File: config.mk
export PLATFORM = ihp-sg13g2
export DESIGN_NAME = nmea_rmc_gen_flat
export DESIGN_NICKNAME = d
export VERILOG_FILES = /design/src/rtl/nmea_pkg.sv /design/src/rtl/nmea_rmc_gen_if.sv /design/src/rtl/nmea_bin2dec.sv /design/src/rtl/nmea_rmc_gen.sv /design/src/flat_wrapper.sv
export SDC_FILE = /design/constraint.sdc
export NUM_CORES = 1
export LEC_CHECK = 0
export ABC_CLOCK_PERIOD_IN_PS = 1600
export BUFFER_PORTS_ARGS = -buffer_cell sg13g2_buf_2
export CORE_ASPECT_RATIO = 1.5
export CORE_MARGIN = 20
export CORE_UTILIZATION = 40
export DETAILED_ROUTE_END_ITERATION = 8
export GPL_TIMING_DRIVEN = 0
export PLACE_DENSITY = 0.6
export SETUP_SLACK_MARGIN = 0.4
export SLEW_MARGIN = 40
export SYNTH_ARGS = -nofsm -noshare
export SYNTH_HDL_FRONTEND = slang
export SYNTH_SLANG_ARGS = --single-unit
File: constraint.sdc
create_clock -name clk -period 1.6 [get_ports clk]
set_input_delay 0.32 -clock clk [delete_from_list [all_inputs] [get_ports clk]]
set_output_delay 0.32 -clock clk [all_outputs]
set_load 0.05 [all_outputs]
File: src/rtl/nmea_pkg.sv
// Shared constants and helpers for the NMEA RMC sentence generator.
package nmea_pkg;

    localparam logic [7:0] AsciiDollar = 8'h24;
    localparam logic [7:0] AsciiComma  = 8'h2C;
    localparam logic [7:0] AsciiStar   = 8'h2A;
    localparam logic [7:0] AsciiDot    = 8'h2E;
    localparam logic [7:0] AsciiCr     = 8'h0D;
    localparam logic [7:0] AsciiLf     = 8'h0A;
    localparam logic [7:0] AsciiZero   = 8'h30;
    localparam logic [7:0] AsciiA      = 8'h41;
    localparam logic [7:0] AsciiV      = 8'h56;
    localparam logic [23:0] AsciiRmc   = 24'h524D43;

    localparam logic [2:0] StIdle = 3'd0;
    localparam logic [2:0] StSend = 3'd1;
    localparam logic [2:0] StCsum = 3'd2;
    localparam logic [2:0] StEol  = 3'd3;
    localparam logic [2:0] StDone = 3'd4;

    // Index of the status byte, the last byte of the SEND phase.
    localparam logic [4:0] SendLast = 5'd17;

    function automatic logic [7:0] nibble_to_hex_ascii(input logic [3:0] n);
        if (n < 4'd10) return 8'h30 + {4'h0, n};
        else           return 8'h37 + {4'h0, n};
    endfunction

endpackage

File: src/rtl/nmea_rmc_gen_if.sv
// Byte stream handshake between the sentence generator and a UART transmitter.
interface nmea_rmc_gen_if;
    logic [7:0] chr;
    logic       valid;
    logic       ready;

    modport master (output chr, output valid, input ready);
    modport slave  (input chr, input valid, output ready);
endinterface

File: src/rtl/nmea_bin2dec.sv
// 6-bit binary (0..63) to two ASCII decimal digits, purely combinational.
module nmea_bin2dec
    import nmea_pkg::*;
(
    input  logic [5:0] v,
    output logic [7:0] d1,
    output logic [7:0] d0
);
    logic [5:0] tens;
    logic [5:0] ones;

    assign tens = v / 6'd10;
    assign ones = v % 6'd10;
    assign d1   = AsciiZero + {2'b00, tens};
    assign d0   = AsciiZero + {2'b00, ones};
endmodule

File: src/rtl/nmea_rmc_gen.sv
// Formats a latched time/status sample into "$<TALKER>RMC,HHMMSS.00,S[*CC]\r\n", one byte per
// transfer. Define NMEA_CHECKSUM_EN to emit the "*CC" checksum field.
module nmea_rmc_gen
    import nmea_pkg::*;
#(
    parameter logic [15:0] TALKER_ID = 16'h4750
) (
    input  logic       clk,
    input  logic       rst,
    input  logic       start,
    input  logic [4:0] hr,
    input  logic [5:0] min,
    input  logic [5:0] sec,
    input  logic       fix_ok,
    output logic       busy,
    output logic       done,
    nmea_rmc_gen_if.master tx
);
    logic [2:0] state_q;
    logic [4:0] idx_q;
    logic [4:0] hr_q;
    logic [5:0] min_q;
    logic [5:0] sec_q;
    logic [7:0] status_q;
`ifdef NMEA_CHECKSUM_EN
    logic [7:0] csum_q;
`endif

    logic [7:0] h1, h0, m1, m0, s1, s0;
    logic       xfer;
    logic       in_range;

    nmea_bin2dec u_hr  (.v({1'b0, hr_q}), .d1(h1), .d0(h0));
    nmea_bin2dec u_min (.v(min_q),        .d1(m1), .d0(m0));
    nmea_bin2dec u_sec (.v(sec_q),        .d1(s1), .d0(s0));

    assign in_range = (hr <= 5'd23) && (min <= 6'd59) && (sec <= 6'd59);
    assign xfer     = tx.valid && tx.ready;

    always_ff @(posedge clk) begin
        if (rst) begin
            state_q  <= StIdle;
            idx_q    <= '0;
            hr_q     <= '0;
            min_q    <= '0;
            sec_q    <= '0;
            status_q <= '0;
        end else begin
            case (state_q)
                StIdle: begin
                    if (start) begin
                        hr_q     <= hr;
                        min_q    <= min;
                        sec_q    <= sec;
                        status_q <= (fix_ok && in_range) ? AsciiA : AsciiV;
                        idx_q    <= '0;
                        state_q  <= StSend;
                    end
                end
                StSend: begin
                    if (xfer) begin
                        if (idx_q == SendLast) begin
                            idx_q <= '0;
`ifdef NMEA_CHECKSUM_EN
                            state_q <= StCsum;
`else
                            state_q <= StEol;
`endif
                        end else begin
                            idx_q <= idx_q + 5'd1;
                        end
                    end
                end
`ifdef NMEA_CHECKSUM_EN
                StCsum: begin
                    if (xfer) begin
                        if (idx_q == 5'd2) begin
                            idx_q   <= '0;
                            state_q <= StEol;
                        end else begin
                            idx_q <= idx_q + 5'd1;
                        end
                    end
                end
`endif
                StEol: begin
                    if (xfer) begin
                        if (idx_q == 5'd1) begin
                            idx_q   <= '0;
                            state_q <= StDone;
                        end else begin
                            idx_q <= idx_q + 5'd1;
                        end
                    end
                end
                StDone:  state_q <= StIdle;
                default: state_q <= StIdle;
            endcase
        end
    end

`ifdef NMEA_CHECKSUM_EN
    // '$' (index 0) is excluded from the checksum.
    always_ff @(posedge clk) begin
        if (rst) begin
            csum_q <= '0;
        end else if (state_q == StIdle && start) begin
            csum_q <= '0;
        end else if (state_q == StSend && xfer && idx_q != 5'd0) begin
            csum_q <= csum_q ^ tx.chr;
        end
    end
`endif

    always_comb begin
        tx.chr   = 8'h00;
        tx.valid = 1'b0;
        busy     = 1'b0;
        done     = 1'b0;
        case (state_q)
            StSend: begin
                tx.valid = 1'b1;
                busy     = 1'b1;
                case (idx_q)
                    5'd0:    tx.chr = AsciiDollar;
                    5'd1:    tx.chr = TALKER_ID[15:8];
                    5'd2:    tx.chr = TALKER_ID[7:0];
                    5'd3:    tx.chr = AsciiRmc[23:16];
                    5'd4:    tx.chr = AsciiRmc[15:8];
                    5'd5:    tx.chr = AsciiRmc[7:0];
                    5'd6:    tx.chr = AsciiComma;
                    5'd7:    tx.chr = h1;
                    5'd8:    tx.chr = h0;
                    5'd9:    tx.chr = m1;
                    5'd10:   tx.chr = m0;
                    5'd11:   tx.chr = s1;
                    5'd12:   tx.chr = s0;
                    5'd13:   tx.chr = AsciiDot;
                    5'd14:   tx.chr = AsciiZero;
                    5'd15:   tx.chr = AsciiZero;
                    5'd16:   tx.chr = AsciiComma;
                    default: tx.chr = status_q;
                endcase
            end
`ifdef NMEA_CHECKSUM_EN
            StCsum: begin
                tx.valid = 1'b1;
                busy     = 1'b1;
                case (idx_q)
                    5'd0:    tx.chr = AsciiStar;
                    5'd1:    tx.chr = nibble_to_hex_ascii(csum_q[7:4]);
                    default: tx.chr = nibble_to_hex_ascii(csum_q[3:0]);
                endcase
            end
`endif
            StEol: begin
                tx.valid = 1'b1;
                busy     = 1'b1;
                tx.chr   = (idx_q == 5'd0) ? AsciiCr : AsciiLf;
            end
            StDone:  done = 1'b1;
            default: ;
        endcase
    end
endmodule

File: src/flat_wrapper.sv
// flat-port wrapper written by rule: the top's interface ports become plain ports
module nmea_rmc_gen_flat import nmea_pkg::*;
#(
    parameter logic [15:0] TALKER_ID = 16'h4750
)
  (clk, rst, start, hr, min, sec, fix_ok, busy, done, tx_chr, tx_valid, tx_ready);
  nmea_rmc_gen_if tx_i ();
  input  logic clk;
  input  logic rst;
  input  logic start;
  input  logic [4:0] hr;
  input  logic [5:0] min;
  input  logic [5:0] sec;
  input  logic fix_ok;
  output logic busy;
  output logic done;
  output wire logic [$bits(tx_i.chr)-1:0] tx_chr;
  output wire logic [$bits(tx_i.valid)-1:0] tx_valid;
  input wire logic [$bits(tx_i.ready)-1:0] tx_ready;
  assign tx_chr = tx_i.chr;
  assign tx_valid = tx_i.valid;
  assign tx_i.ready = tx_ready;
  nmea_rmc_gen #(.TALKER_ID(TALKER_ID)) u_core (.clk(clk), .rst(rst), .start(start), .hr(hr), .min(min), .sec(sec), .fix_ok(fix_ok), .busy(busy), .done(done), .tx(tx_i));
endmodule
## Word level (Yosys, flattened, before mapping)

Index checks and enable logic that the tools add are counted.

| word-level totals | value |
|---|---|
| flip-flop bits (word level) | 33 |
| output and inout port bits | 11 |
| word-level logic and storage cells | 78 |
| input bits | 22 |

| cells by class | value |
|---|---|
| add/subtract/negate cells | 7 |
| eq/ne operators | 25 |
| order comparisons | 3 |
| reductions and logical operators | 13 |
| divide/modulo/power cells | 6 |
| mux-type cells | 18 |

Operators with widths:

| cell | count |
|---|---|
| $pmux 8 s15 | 1 |
| $add 6x6->7 const A | 6 |
| $eq 5x4->1 const B | 8 |
| $mux 5 | 6 |
| $eq 5x3->1 const B | 4 |
| $mux 3 | 6 |
| $pmux 8 s2 | 1 |
| $pmux 5 s3 | 1 |
| $div 6x4->6 const B | 2 |
| $le 6x6->1 const B | 2 |
| $mod 6x4->6 const B | 2 |
| $eq 5x2->1 const B | 2 |
| $eq 5x5->1 const B | 2 |
| $pmux 3 s3 | 1 |
| $ne 2x1->1 const B | 4 |
| $div 5x4->6 const B | 1 |
| $mod 5x4->6 const B | 1 |
| $reduce_or 2->1 | 3 |
| $add 5x1->5 const B | 1 |
| $eq 5x1->1 const B | 1 |
| $le 5x5->1 const B | 1 |
| $logic_not 5->1 | 1 |
| $reduce_and 5->1 | 1 |
| $logic_and 1x1->1 | 4 |
| other kinds (9) | 10 |

## Depth between registers and ports, before layout

Gate-level depths: netlist of the first run.

| depth | value |
|---|---|
| word-level depth | 6 |
| gate-level depth with buffers | 8 |
| gate-level depth less buffers | 7 |

## Cells and area by module

Synthesis of the first run repeated with hierarchy kept, for this count alone.

| second synthesis, totals | value |
|---|---|
| cell total of the unflattened synthesis | 426 |
| area total of the unflattened synthesis | 5329.8 sq um |

Modules (own cells, without submodules):

| module | times used | cells an instance | sequential area each (sq um) | area an instance (sq um) |
|---|---|---|---|---|
| nmea_rmc_gen | 1 | 261 | 1371.7 | 3690.0 |
| nmea_bin2dec at u_core.u_hr ... | 2 | 54 | 0.0 | 533.3 |
| nmea_bin2dec at u_core.u_sec | 1 | 57 | 0.0 | 573.2 |

## Worst setup path before layout of the first run

Ideal clock, no wire load.

| timing | value |
|---|---|
| kind | register to output |
| from | register u_core.state_q[2] |
| to | output port tx_chr[1] |
| cell stages (with the launch flop) | 8 |
| arrival time | 1349 ps |
| data required time | 1280 ps |
| path buffers | 0 |
| slack | -69 ps |
| path through | dfrbpq_1 > nand2b_2 > inv_4 > nand2_2 > a21o_1 > a22oi_1 > nor4_1 > a221oi_1 |

| on the way | value |
|---|---|
| word-level cells in the longest chain between the ends | 2 |
| elaborated cells between the ends (all ways) | 3 |
| classes of those cells | eq/ne (2); mux (1) |

Ends and longest elaborated chain:

| element | line | text |
|---|---|---|
| start: declaration | nmea_rmc_gen.sv:19 | `logic [2:0] state_q;` |
| start signal: assignment | nmea_rmc_gen.sv:42 | `state_q <= StIdle;` |
| start signal: assignment | nmea_rmc_gen.sv:57 | `state_q <= StSend;` |
| start signal: assignment | nmea_rmc_gen.sv:67 | `state_q <= StEol;` |
| $eq 3x2->1 or $eq 3x1->1 (tied branches) | nmea_rmc_gen.sv:120 | `case (state_q)` |
| $pmux 8 s2 (*) | nmea_rmc_gen.sv:120 |  |
| end: declaration | flat_wrapper.sv:17 | `output wire logic [$bits(tx_i.chr)-1:0] tx_chr;` |

Mark *: on every way between the ends. The rest lies on a longest branch, timed or not.

## Final worst setup path of the first run

| timing | value |
|---|---|
| from | register u_core.sec_q[4] |
| to | output port tx_chr[2] |

| on the way | value |
|---|---|
| word-level cells in the longest chain between the ends | 4 |
| elaborated cells between the ends (all ways) | 6 |
| classes of those cells | add/sub (2); div (2); mux (2) |

Ends and longest elaborated chain:

| element | line | text |
|---|---|---|
| start: declaration | nmea_rmc_gen.sv:23 | `logic [5:0] sec_q;` |
| start signal: assignment | nmea_rmc_gen.sv:46 | `sec_q <= '0;` |
| start signal: assignment | nmea_rmc_gen.sv:54 | `sec_q <= sec;` |
| $div 6x4->6 or $mod 6x4->6 (tied branches) | nmea_bin2dec.sv:12, nmea_bin2dec.sv:13 |  |
| $add 6x6->7 (on tied branches) | nmea_bin2dec.sv:14, nmea_bin2dec.sv:15 |  |
| $pmux 8 s15 (*) | nmea_rmc_gen.sv:124 | `case (idx_q)` |
| $pmux 8 s2 (*) | nmea_rmc_gen.sv:120 |  |

Marked as above.

==> impl_metrics.json, run 1 <==
{
  "hp-start": "min[0]",
  "timing.max_cap.violations": 0,
  "tapCellCount": 0,
  "diodes": 0,
  "path_class": "register to output port",
  "yosysUniqueCellTypes": 35,
  "fin_crit_ps": 1760,
  "grt.total_usage_pct": 8.03,
  "synth_seq_cells": 28,
  "cts_tree": "done",
  "h-tree-depth": 2,
  "required_ps": 1280,
  "core_um2": 10700,
  "whs_endpoint": "u_core.min_q[0]",
  "cts_made_buffers": 5,
  "tightest_slew_ps": 232,
  "p_leak_nw": 314,
  "clk_latency_ps": 210,
  "grt_start_max_net_pins": 9,
  "initial_utilization_pct": 41.6,
  "finalClockSkew_ps": 9.48,
  "grt_pass1_vias": 2857,
  "syn_inst": 345,
  "antenna_found_initial": 0,
  "drt.antenna.violating_nets": 0,
  "dpl.hpwl_mm": 8.65,
  "finalHoldViolCount": 0,
  "die_x_um": 126,
  "clockBufferDepth": 2,
  "timing.slew.headroom_pct": 90.7,
  "fin_util_pct": 58.9,
  "rsz0062_at_grt": "yes",
  "setup_viol": 5,
  "syn_area_um2": 4430,
  "die_area_um2": 21300,
  "dieHeight_um": 169,
  "ys_seq_area_share_pct": 30.9,
  "holdCritPathClass": "input port to register",
  "ys.flop_type": "dfrbpq_1",
  "grt-ovfl-total": 0,
  "cp_max_fo": 8,
  "status": "finished, violations left",
  "cts_root_buf": "buf_4",
  "whs_ps": 282,
  "drc": 0,
  "worst_slack_ps": -158,
  "grt_pass1_wl_mm": 19.0,
  "fmax_ghz": 0.569,
  "nNetsFinal": 499,
  "violations": "negative setup slack",
  "cts.sinks": 28,
  "finalInstanceArea_um2": 6280,
  "min_path_cells": 3,
  "postPlaceCellArea_um2": 5120,
  "pre_cts_slack_ps": -109,
  "tns_ps": -612,
  "row_count": 33,
  "gp_congestion": 0.496,
  "drt_wl_total_mm": 12.0,
  "num_vias": 2916,
  "r2r_end": "u_core.sec_q[0]",
  "io_buffer_count": 30,
  "wl_per_cell_um": 25.1,
  "drive_above_1_share_pct": 27.7,
  "pin_count": 33,
  "n_fill_cell": 625,
  "end_kind": "output port",
  "r2r_cells": 7,
  "yosysWarningCount": 1,
  "syn2layout_area_growth_pct": 41.5,
  "drt-initial-drc-count": 229,
  "via_per_inst": 6.11,
  "drtPass1Iterations": 4,
  "synth_area_per_cell_um2": 12.9,
  "drv_fanout": 0,
  "final_cell_count_no_fill": 477,
  "timing.rr.start": "u_core.state_q[2]",
  "fin_crit_sh_pct": 110,
  "start_kind": "register",
  "clk_pin_slew_ps": 60,
  "placed_cells": 426,
  "total_power_mw": 1.66,
  "critical_path_arrival_ps": 1440,
  "final_max_slew_viol_count": 0,
  "ir_worst_vdd_mv": 3.06,
  "regToRegSetupSlack_ps": 490,
  "p_per_area_nw_per_um2": 264
}
-- layout make-up --
class / count / area (um^2) / area share [%]
Buffer: 26 / 430 / 6.85
Clock buffer: 7 / 87.1 / 1.39
Inverter: 14 / 88.9 / 1.42
Multi-Input combinational cell: 275 / 2770 / 44.2
Sequential cell: 28 / 1390 / 22.1
Tie cell: 29 / 210 / 3.35
Timing Repair Buffer: 98 / 1300 / 20.6
-- logic make-up (layout without fill, tap and decap cells) --
logic type / Yosys count / after routing / synth area share (%)
xor gates and xnor gates: 4 / 4 / 1.31
DFF: 28 / 28 / 30.9
buffers and inverters: 40 / 145 / 10.1
and+or+nand+nor: 179 / 179 / 35.7
muxes: 8 / 8 / 3.27
other: 2 / 29 / 0.327
AOI/OAI and AO/OA: 84 / 84 / 18.3
-- placed cells by master (no fill, tap or decap), types with 3 or more instances in the layout --
| master | Yosys | routed |
|---|---|---|
| a21oi_1 | 45 | 38 |
| a21oi_2 | 0 | 7 |
| a221oi_1 | 6 | 6 |
| a22oi_1 | 5 | 5 |
| and2_1 | 5 | 5 |
| buf_1 | 11 | 52 |
| buf_16 | 0 | 10 |
| buf_2 | 4 | 37 |
| buf_4 | 1 | 12 |
| buf_8 | 10 | 20 |
| dfrbpq_1 | 28 | 18 |
| dfrbpq_2 | 0 | 10 |
| inv_1 | 12 | 11 |
| mux2_1 | 8 | 8 |
| nand2_1 | 51 | 50 |
| nand2b_1 | 11 | 11 |
| nand2b_2 | 3 | 3 |
| nand3_1 | 15 | 15 |
| nand3b_1 | 3 | 3 |
| nor2_1 | 33 | 30 |
| nor2_2 | 1 | 4 |
| nor2b_1 | 11 | 6 |
| nor2b_2 | 6 | 11 |
| nor3_1 | 18 | 14 |
| nor3_2 | 0 | 4 |
| nor4_1 | 11 | 4 |
| nor4_2 | 2 | 9 |
| o21ai_1 | 26 | 26 |
| or2_1 | 4 | 4 |
| tiehi | 1 | 28 |
| xnor2_1 | 4 | 4 |
-- flip-flops by register name (all words and copies together) (netlist names) --
register and flops:
u_core.sec_q 6, u_core.hr_q 5, u_core.status_q 3, u_core.idx_q 5, u_core.min_q 6, u_core.state_q 3
-- per-layer routing --
metal	vias to the layer above	share of wire, %	global-route usage, %	routed length, um
Metal1	1449	-	-	-
Metal2	1315	54	22.8	6480
Metal3	147	38	10.8	4520
Metal4	5	7.9	0	948
Metal5	-	0.19	0	23
-- critical path, stage by stage, from the launching register on --
cell and delay (ps):
dfrbpq_2 210, buf_8 70, buf_16 70, nor2b_2 130
buf_1 90, buf_1 70, buf_1 70, buf_1 70
buf_1 60, a221oi_1 70, or2_1 130, a21oi_2 90
buf_8 110
-- timing repair --
action,in CTS,in global routing
hold buffers,0,0
pin swaps,26,10
setup buffers,40,4
resized for setup,90,18
setup endpoints to repair,22,21
-- Yosys cell counts, drive strengths merged (2+ instances only) --
library cell,count,share of area [%]
nand4,2,0.49
and2,5,1.0
nor4,13,3.7
a21o,2,0.57
dfrbpq,28,31
nor2b,17,4.0
o21ai,26,5.3
a221oi,6,2.0
nand3,15,3.1
nand2,52,8.6
nor2,34,5.6
nand2b,14,3.2
xnor2,4,1.3
a21oi,45,9.2
a22oi,5,1.2
or2,4,0.82
mux2,8,3.3
nand3b,3,0.86
buf,26,8.3
nor3,18,3.7
inv,14,1.9
-- power by group --
group | internal, mW | switching, mW
registers | 0.981 | 0.0169
clock network | 0.131 | 0.177
logic | 0.172 | 0.182
-- worst max-delay path by stage --
stage | start | to | slack (ps) | depth (start not counted)
after detailed placement | u_core.idx_q[4] | tx_chr[1] | -110 | 8
after global routing | u_core.min_q[2] | tx_chr[1] | -300 | 9
final | u_core.sec_q[4] | tx_chr[2] | -160 | 12
after global placement | u_core.state_q[2] | tx_chr[1] | 60 | 8
after floorplan | u_core.state_q[2] | tx_chr[1] | -30 | 7
after CTS | u_core.min_q[2] | tx_chr[1] | -170 | 9
(Power assumes the default switching activity.)
==> run 2: changes to the inputs <==
- ABC_AREA: default -> 1
- PLACE_DENSITY: 0.6 -> 0.55
- SKIP_CTS_REPAIR_TIMING: default -> 1
==> impl_metrics.json, run 2 <==
{
  "antenna_found_initial": 0,
  "cts.sinks": 28,
  "drive_above_1_share_pct": 29.4,
  "crit_family": "simple AND/OR/NAND/NOR gates",
  "core_um2": 8870,
  "critical_path.cell_chain": "inv_4, nand3_1, nand3_1, nand2_2, nand2_2, nand2_2, nand3_1, buf_1, a21oi_2, nor2b_1, a221oi_1, a21oi_2, buf_8",
  "drc": 0,
  "yosysWarningCount": 1,
  "power.internal_mw": 1.67,
  "hp-start": "hr[0]",
  "worst-path-stages": 13,
  "top_regs": "u_core.min_q x6, u_core.sec_q x6",
  "p_per_area_nw_per_um2": 530,
  "gp_congestion": 0.496,
  "multi_input_area_um2": 2080,
  "p_switching_mw": 0.886,
  "status": "finished, violations left",
  "setup_viol": 5,
  "violations": "negative setup slack",
  "tightest_slew_ps": 224,
  "diodes": 0,
  "p_seq_share_pct": 46.6,
  "dieHeight_um": 158,
  "crit_end": "tx_chr[3]",
  "finalInstanceArea_um2": 4820,
  "ys.flop_type": "dfrbpq_1",
  "p_leak_nw": 267,
  "num_vias": 2210,
  "cts_root_buf": "buf_4",
  "die_x_um": 119,
  "final_common_cell": "inv_1",
  "syn2layout_area_growth_pct": 29.7,
  "cts_made_buffers": 5,
  "drt-initial-drc-count": 146,
  "timing.slew.headroom_pct": 91.1,
  "drtPass1Iterations": 4,
  "critical_path_arrival_ps": 1540,
  "critPathMaxStageDelay_ps": 230,
  "ys_seq_area_share_pct": 36.9,
  "whs_ps": 288,
  "cp_max_fo": 4,
  "regToRegSetupSlack_ps": 350,
  "cp_num_buf_inv": 3,
  "ir_worst_vdd_mv": 7.92,
  "seq_area_um2": 1390,
  "clk_pin_slew_ps": 50,
  "synth_common_cells": "47 x nand2_1, 46 x a21oi_1, 46 x inv_1",
  "synth_seq_cells": 28,
  "r2r_cells": 11,
  "tapCellCount": 0,
  "finalClockSkew_ps": 6.47,
  "syn_area_um2": 3710,
  "grt.total_usage_pct": 6.40,
  "fmax_ghz": 0.536,
  "swShare_pct": 34.7,
  "n_fill_cell": 573,
  "crit_slowest_cell": "dfrbpq_2",
  "layout_common_cells": "40 x inv_1, 38 x nand2_1, 38 x a21oi_1",
  "timing.rr.start": "u_core.state_q[2]",
  "clk_latency_ps": 200,
  "start_kind": "register",
  "synth_area_per_cell_um2": 12.1,
  "end_kind": "output port",
  "via_per_inst": 5.46,
  "crit_start": "u_core.min_q[3]",
  "wl_per_cell_um": 21.2,
  "clockBufferDepth": 2,
  "r2r_end": "u_core.idx_q[4]",
  "fin_crit_sh_pct": 117,
  "die_area_um2": 18800,
  "total_power_mw": 2.55,
  "synth.area.top_cells": "dfrbpq_1 37%, a21oi_1 11%, nand2_1 9.2%",
  "finalHoldViolCount": 0,
  "grt-ovfl-total": 0,
  "final_max_slew_viol_count": 0,
  "grt_start_max_net_pins": 9,
  "drt_wl_total_mm": 8.58,
  "synth.most_common_cell": "nand2_1",
  "initial_utilization_pct": 41.9,
  "comb_power_share_pct": 41.8,
  "postPlaceCellArea_um2": 4300,
  "worst_slack_ps": -265,
  "fin_util_pct": 54.3,
  "drt.antenna.violating_nets": 0,
  "tns_ps": -1030,
  "timing.max_cap.violations": 0,
  "holdCritPathClass": "input port to register",
  "row_count": 30,
  "synth_top_area_share_pct": 36.9,
  "required_ps": 1280,
  "yosysUniqueCellTypes": 29,
  "h-tree-depth": 2,
  "dpl.hpwl_mm": 6.93,
  "pin_count": 33,
  "rsz0062_at_grt": "yes",
  "cts_tree": "done",
  "path_class": "register to output port",
  "nNetsFinal": 426,
  "grt_pass1_vias": 2102,
  "syn_inst": 308,
  "fin_crit_ps": 1860,
  "io_buffer_count": 31,
  "synth_top_cell_by_area": "dfrbpq_1",
  "grt_pass1_wl_mm": 13.1,
  "p_clk_share_pct": 11.7,
  "drv_fanout": 0
}
run 2: cell types whose count changed after synthesis, sizes merged, moves of 5 or more:
| cell | before | now |
|---|---|---|
| mux2 | 8 | 0 |
| nand4 | 2 | 7 |
| buf | 26 | 7 |
| nand2b | 14 | 2 |
| nor2 | 34 | 25 |
| nand2 | 52 | 59 |
| a221oi | 6 | 1 |
| inv | 14 | 55 |
| nor2b | 17 | 4 |
| nor4 | 13 | 1 |
run 2: cell families (layout without fill, tap and decap cells):
| kind of cell | after synthesis | in the layout | synth area share, % |
|---|---|---|---|
| other cells | 2 | 29 | 0.391 |
| buf+inv | 62 | 132 | 10.4 |
| simple gates | 134 | 134 | 31.3 |
| xor+xnor | 3 | 3 | 1.17 |
| compound gates | 79 | 79 | 19.9 |
| flops | 28 | 28 | 36.9 |
run 2: area by class of cell:
class | instances | area share (%)
plain buffers | 7 | 1.28
flip-flops and latches | 28 | 28.8
clock buffers | 8 | 1.96
multi-input cells | 216 | 43.2
tie cells | 29 | 4.37
repair buffers | 62 | 13.3
inverters | 55 | 7.16
run 2: metrics by stage:
| step | cells | setup slack (ps) |
|---|---|---|
| floorplan | 335 | 67.2 |
| detailed placement | 372 | -106 |
| global placement | 366 | -125 |
| CTS | 380 | -371 |
| global route | 405 | -411 |
| finish | 405 | -265 |
run 2: metal layers:
layer	share of wire [%]	track usage (%)	vias to the layer above	wire (um)
Metal4	4.9	0	0	420
Metal2	57	18.2	964	4850
Metal5	0	0	-	0
Metal1	-	-	1196	-
Metal3	39	8.74	50	3310
run 2: worst register-to-register path, stage delays in order (launching register included):
cell and delay (ps):
dfrbpq_2 210, nor2_2 90, inv_1 70, nor2_2 110, inv_1 130, a21oi_1 90
inv_1 40, o21ai_1 60, nor2b_1 60, inv_1 90, o21ai_1 90, nor3_1 90
run 2: how the worst min path moves through the flow:
stage | end | slack (ps) | cells past startpoint
floorplan | u_core.status_q[6] | 270 | 2
global placement | u_core.status_q[6] | 290 | 2
detailed placement | u_core.status_q[6] | 290 | 2
CTS | u_core.sec_q[0] | 270 | 3
global route | u_core.min_q[0] | 270 | 3
finish | u_core.hr_q[0] | 290 | 3
run 2: power groups by stage:
stage	Clock, mW	Combinational [mW]	Sequential, mW
finish	0.298	1.07	1.19
global route	0.342	1.17	1.20
CTS	0.319	0.885	1.19
detailed placement	0	0.880	1.20
global placement	0	0.862	1.20
floorplan	0	0.660	1.18
==> run 3: changes to the inputs <==
- GPL_ROUTABILITY_DRIVEN: default -> 0
- MAX_ROUTING_LAYER: default -> Metal4
- SLEW_MARGIN: 40 -> 20
==> impl_metrics.json, run 3 (synthesized netlist as in run 2, its figures left out) <==
{
  "seq_area_um2": 1390,
  "row_count": 30,
  "drive_above_1_share_pct": 29.2,
  "start_kind": "register",
  "clk_pin_slew_ps": 60,
  "grt-ovfl-total": 0,
  "critical_path_arrival_ps": 1550,
  "core_um2": 8870,
  "status": "finished, violations left",
  "clk_latency_ps": 200,
  "dieHeight_um": 158,
  "end_kind": "output port",
  "pin_count": 33,
  "final_common_cell": "inv_1",
  "setup_viol": 5,
  "top_regs": "u_core.min_q x6, u_core.sec_q x6",
  "ir_worst_vdd_mv": 7.90,
  "drtPass1Iterations": 4,
  "cp_max_fo": 6,
  "dr_wl_metal3_mm": 3.29,
  "antenna_found_initial": 0,
  "multi_input_area_um2": 2080,
  "grt.total_usage_pct": 8.96,
  "h-tree-depth": 2,
  "grt_pass1_wl_mm": 13.1,
  "tightest_slew_ps": 225,
  "initial_utilization_pct": 41.9,
  "syn2layout_area_growth_pct": 31.0,
  "path_class": "register to output port",
  "drv_fanout": 0,
  "worst_slack_ps": -267,
  "timing.max_cap.violations": 0,
  "drt-initial-drc-count": 147,
  "tns_ps": -1030,
  "required_ps": 1280,
  "r2r_cells": 11,
  "clockBufferDepth": 2,
  "die_x_um": 119,
  "nNetsFinal": 432,
  "metal2_length_mm": 4.97,
  "cts_made_buffers": 5,
  "use_metal3_pct": 8.70,
  "num_vias": 2228,
  "dr_wl_metal4_um": 369,
  "pre_cts_slack_ps": -106,
  "p_leak_nw": 264,
  "finalHoldViolCount": 0,
  "grt_start_max_net_pins": 9,
  "io_buffer_count": 31,
  "p_per_area_nw_per_um2": 526,
  "fin_crit_ps": 1870,
  "wl_per_cell_um": 21.0,
  "finalClockSkew_ps": 6.10,
  "cts_tree": "done",
  "timing.slew.headroom_pct": 91.0,
  "die_area_um2": 18800,
  "min_path_cells": 3,
  "via_per_inst": 5.42,
  "n_fill_cell": 574,
  "top_usage_layer": "Metal2",
  "diodes": 0,
  "holdCritPathClass": "input port to register",
  "cts.sinks": 28,
  "final_max_slew_viol_count": 0,
  "fin_crit_sh_pct": 117,
  "layout_common_cells": "40 x inv_1, 38 x nand2_1, 38 x a21oi_1",
  "drt_wl_total_mm": 8.63,
  "dpl.hpwl_mm": 6.93,
  "use_metal2_pct": 18.3,
  "grt_pass1_vias": 2116,
  "fmax_ghz": 0.536,
  "cts_root_buf": "buf_4",
  "grt_use_metal4_pct": 0,
  "drt.antenna.violating_nets": 0,
  "violations": "negative setup slack",
  "drc": 0,
  "tapCellCount": 0,
  "rsz0062_at_grt": "yes"
}
run 3: cell types whose count changed in the layout (fill, tap and decap cells not counted), sizes merged:
cell and delta:
buf +6
run 3: area by class of cell:
class / instances / share of cell area [%]
Multi-Input combinational cell: 216 / 42.8
Sequential cell: 28 / 28.5
Timing Repair Buffer: 68 / 14.0
Inverter: 55 / 7.09
Tie cell: 29 / 4.33
Clock buffer: 8 / 1.94
Buffer: 7 / 1.27
run 3: worst paths after layout:
path / startpoint / end / slack, ps
setup / recovery: u_core.idx_q[3] / tx_chr[2] / -270
hold / removal: hr[0] / u_core.hr_q[0] / 290
setup reg to reg: u_core.state_q[2] / u_core.idx_q[4] / 350
hold reg to reg: u_core.status_q[6] / u_core.status_q[6] / 310
run 3: through the flow:
step	area (um^2)	total power, mW	hold slack [ps]	utilization, %	instances
2_1_floorplan	3980	1.84	268	-	335
3_5_place_dp	4300	2.08	290	48.5	372
4_1_cts	4400	2.39	270	49.6	380
6_report	4860	2.56	287	54.8	411
3_3_place_gp	4260	2.06	288	48.0	366
5_1_grt	4860	2.72	269	54.8	411
run 3: report_power, final:
part / total [mW] / internal (mW) / switching, mW
clock network: 0.300 / 0.137 / 0.163
logic: 1.07 / 0.419 / 0.650
registers: 1.19 / 1.11 / 0.0765
total: 2.56 / 1.67 / 0.889
run 3: per-layer routing:
metal | part of all wire [%] | vias to the layer above
Metal1 | - | 1209
Metal2 | 58 | 970
Metal3 | 38 | 49
Metal4 | 4.3 | 0
Metal5 | 0 | -
run 3: critical path: stages, from the launching register on:
cell	delay, ps
dfrbpq_2	230
inv_2	40
nand3_1	160
nor3_1	120
nor3_1	70
and2_2	110
nand3_1	70
nand4_1	120
a21oi_2	90
nand3_1	120
nand2_1	60
nand2_2	60
buf_8	100
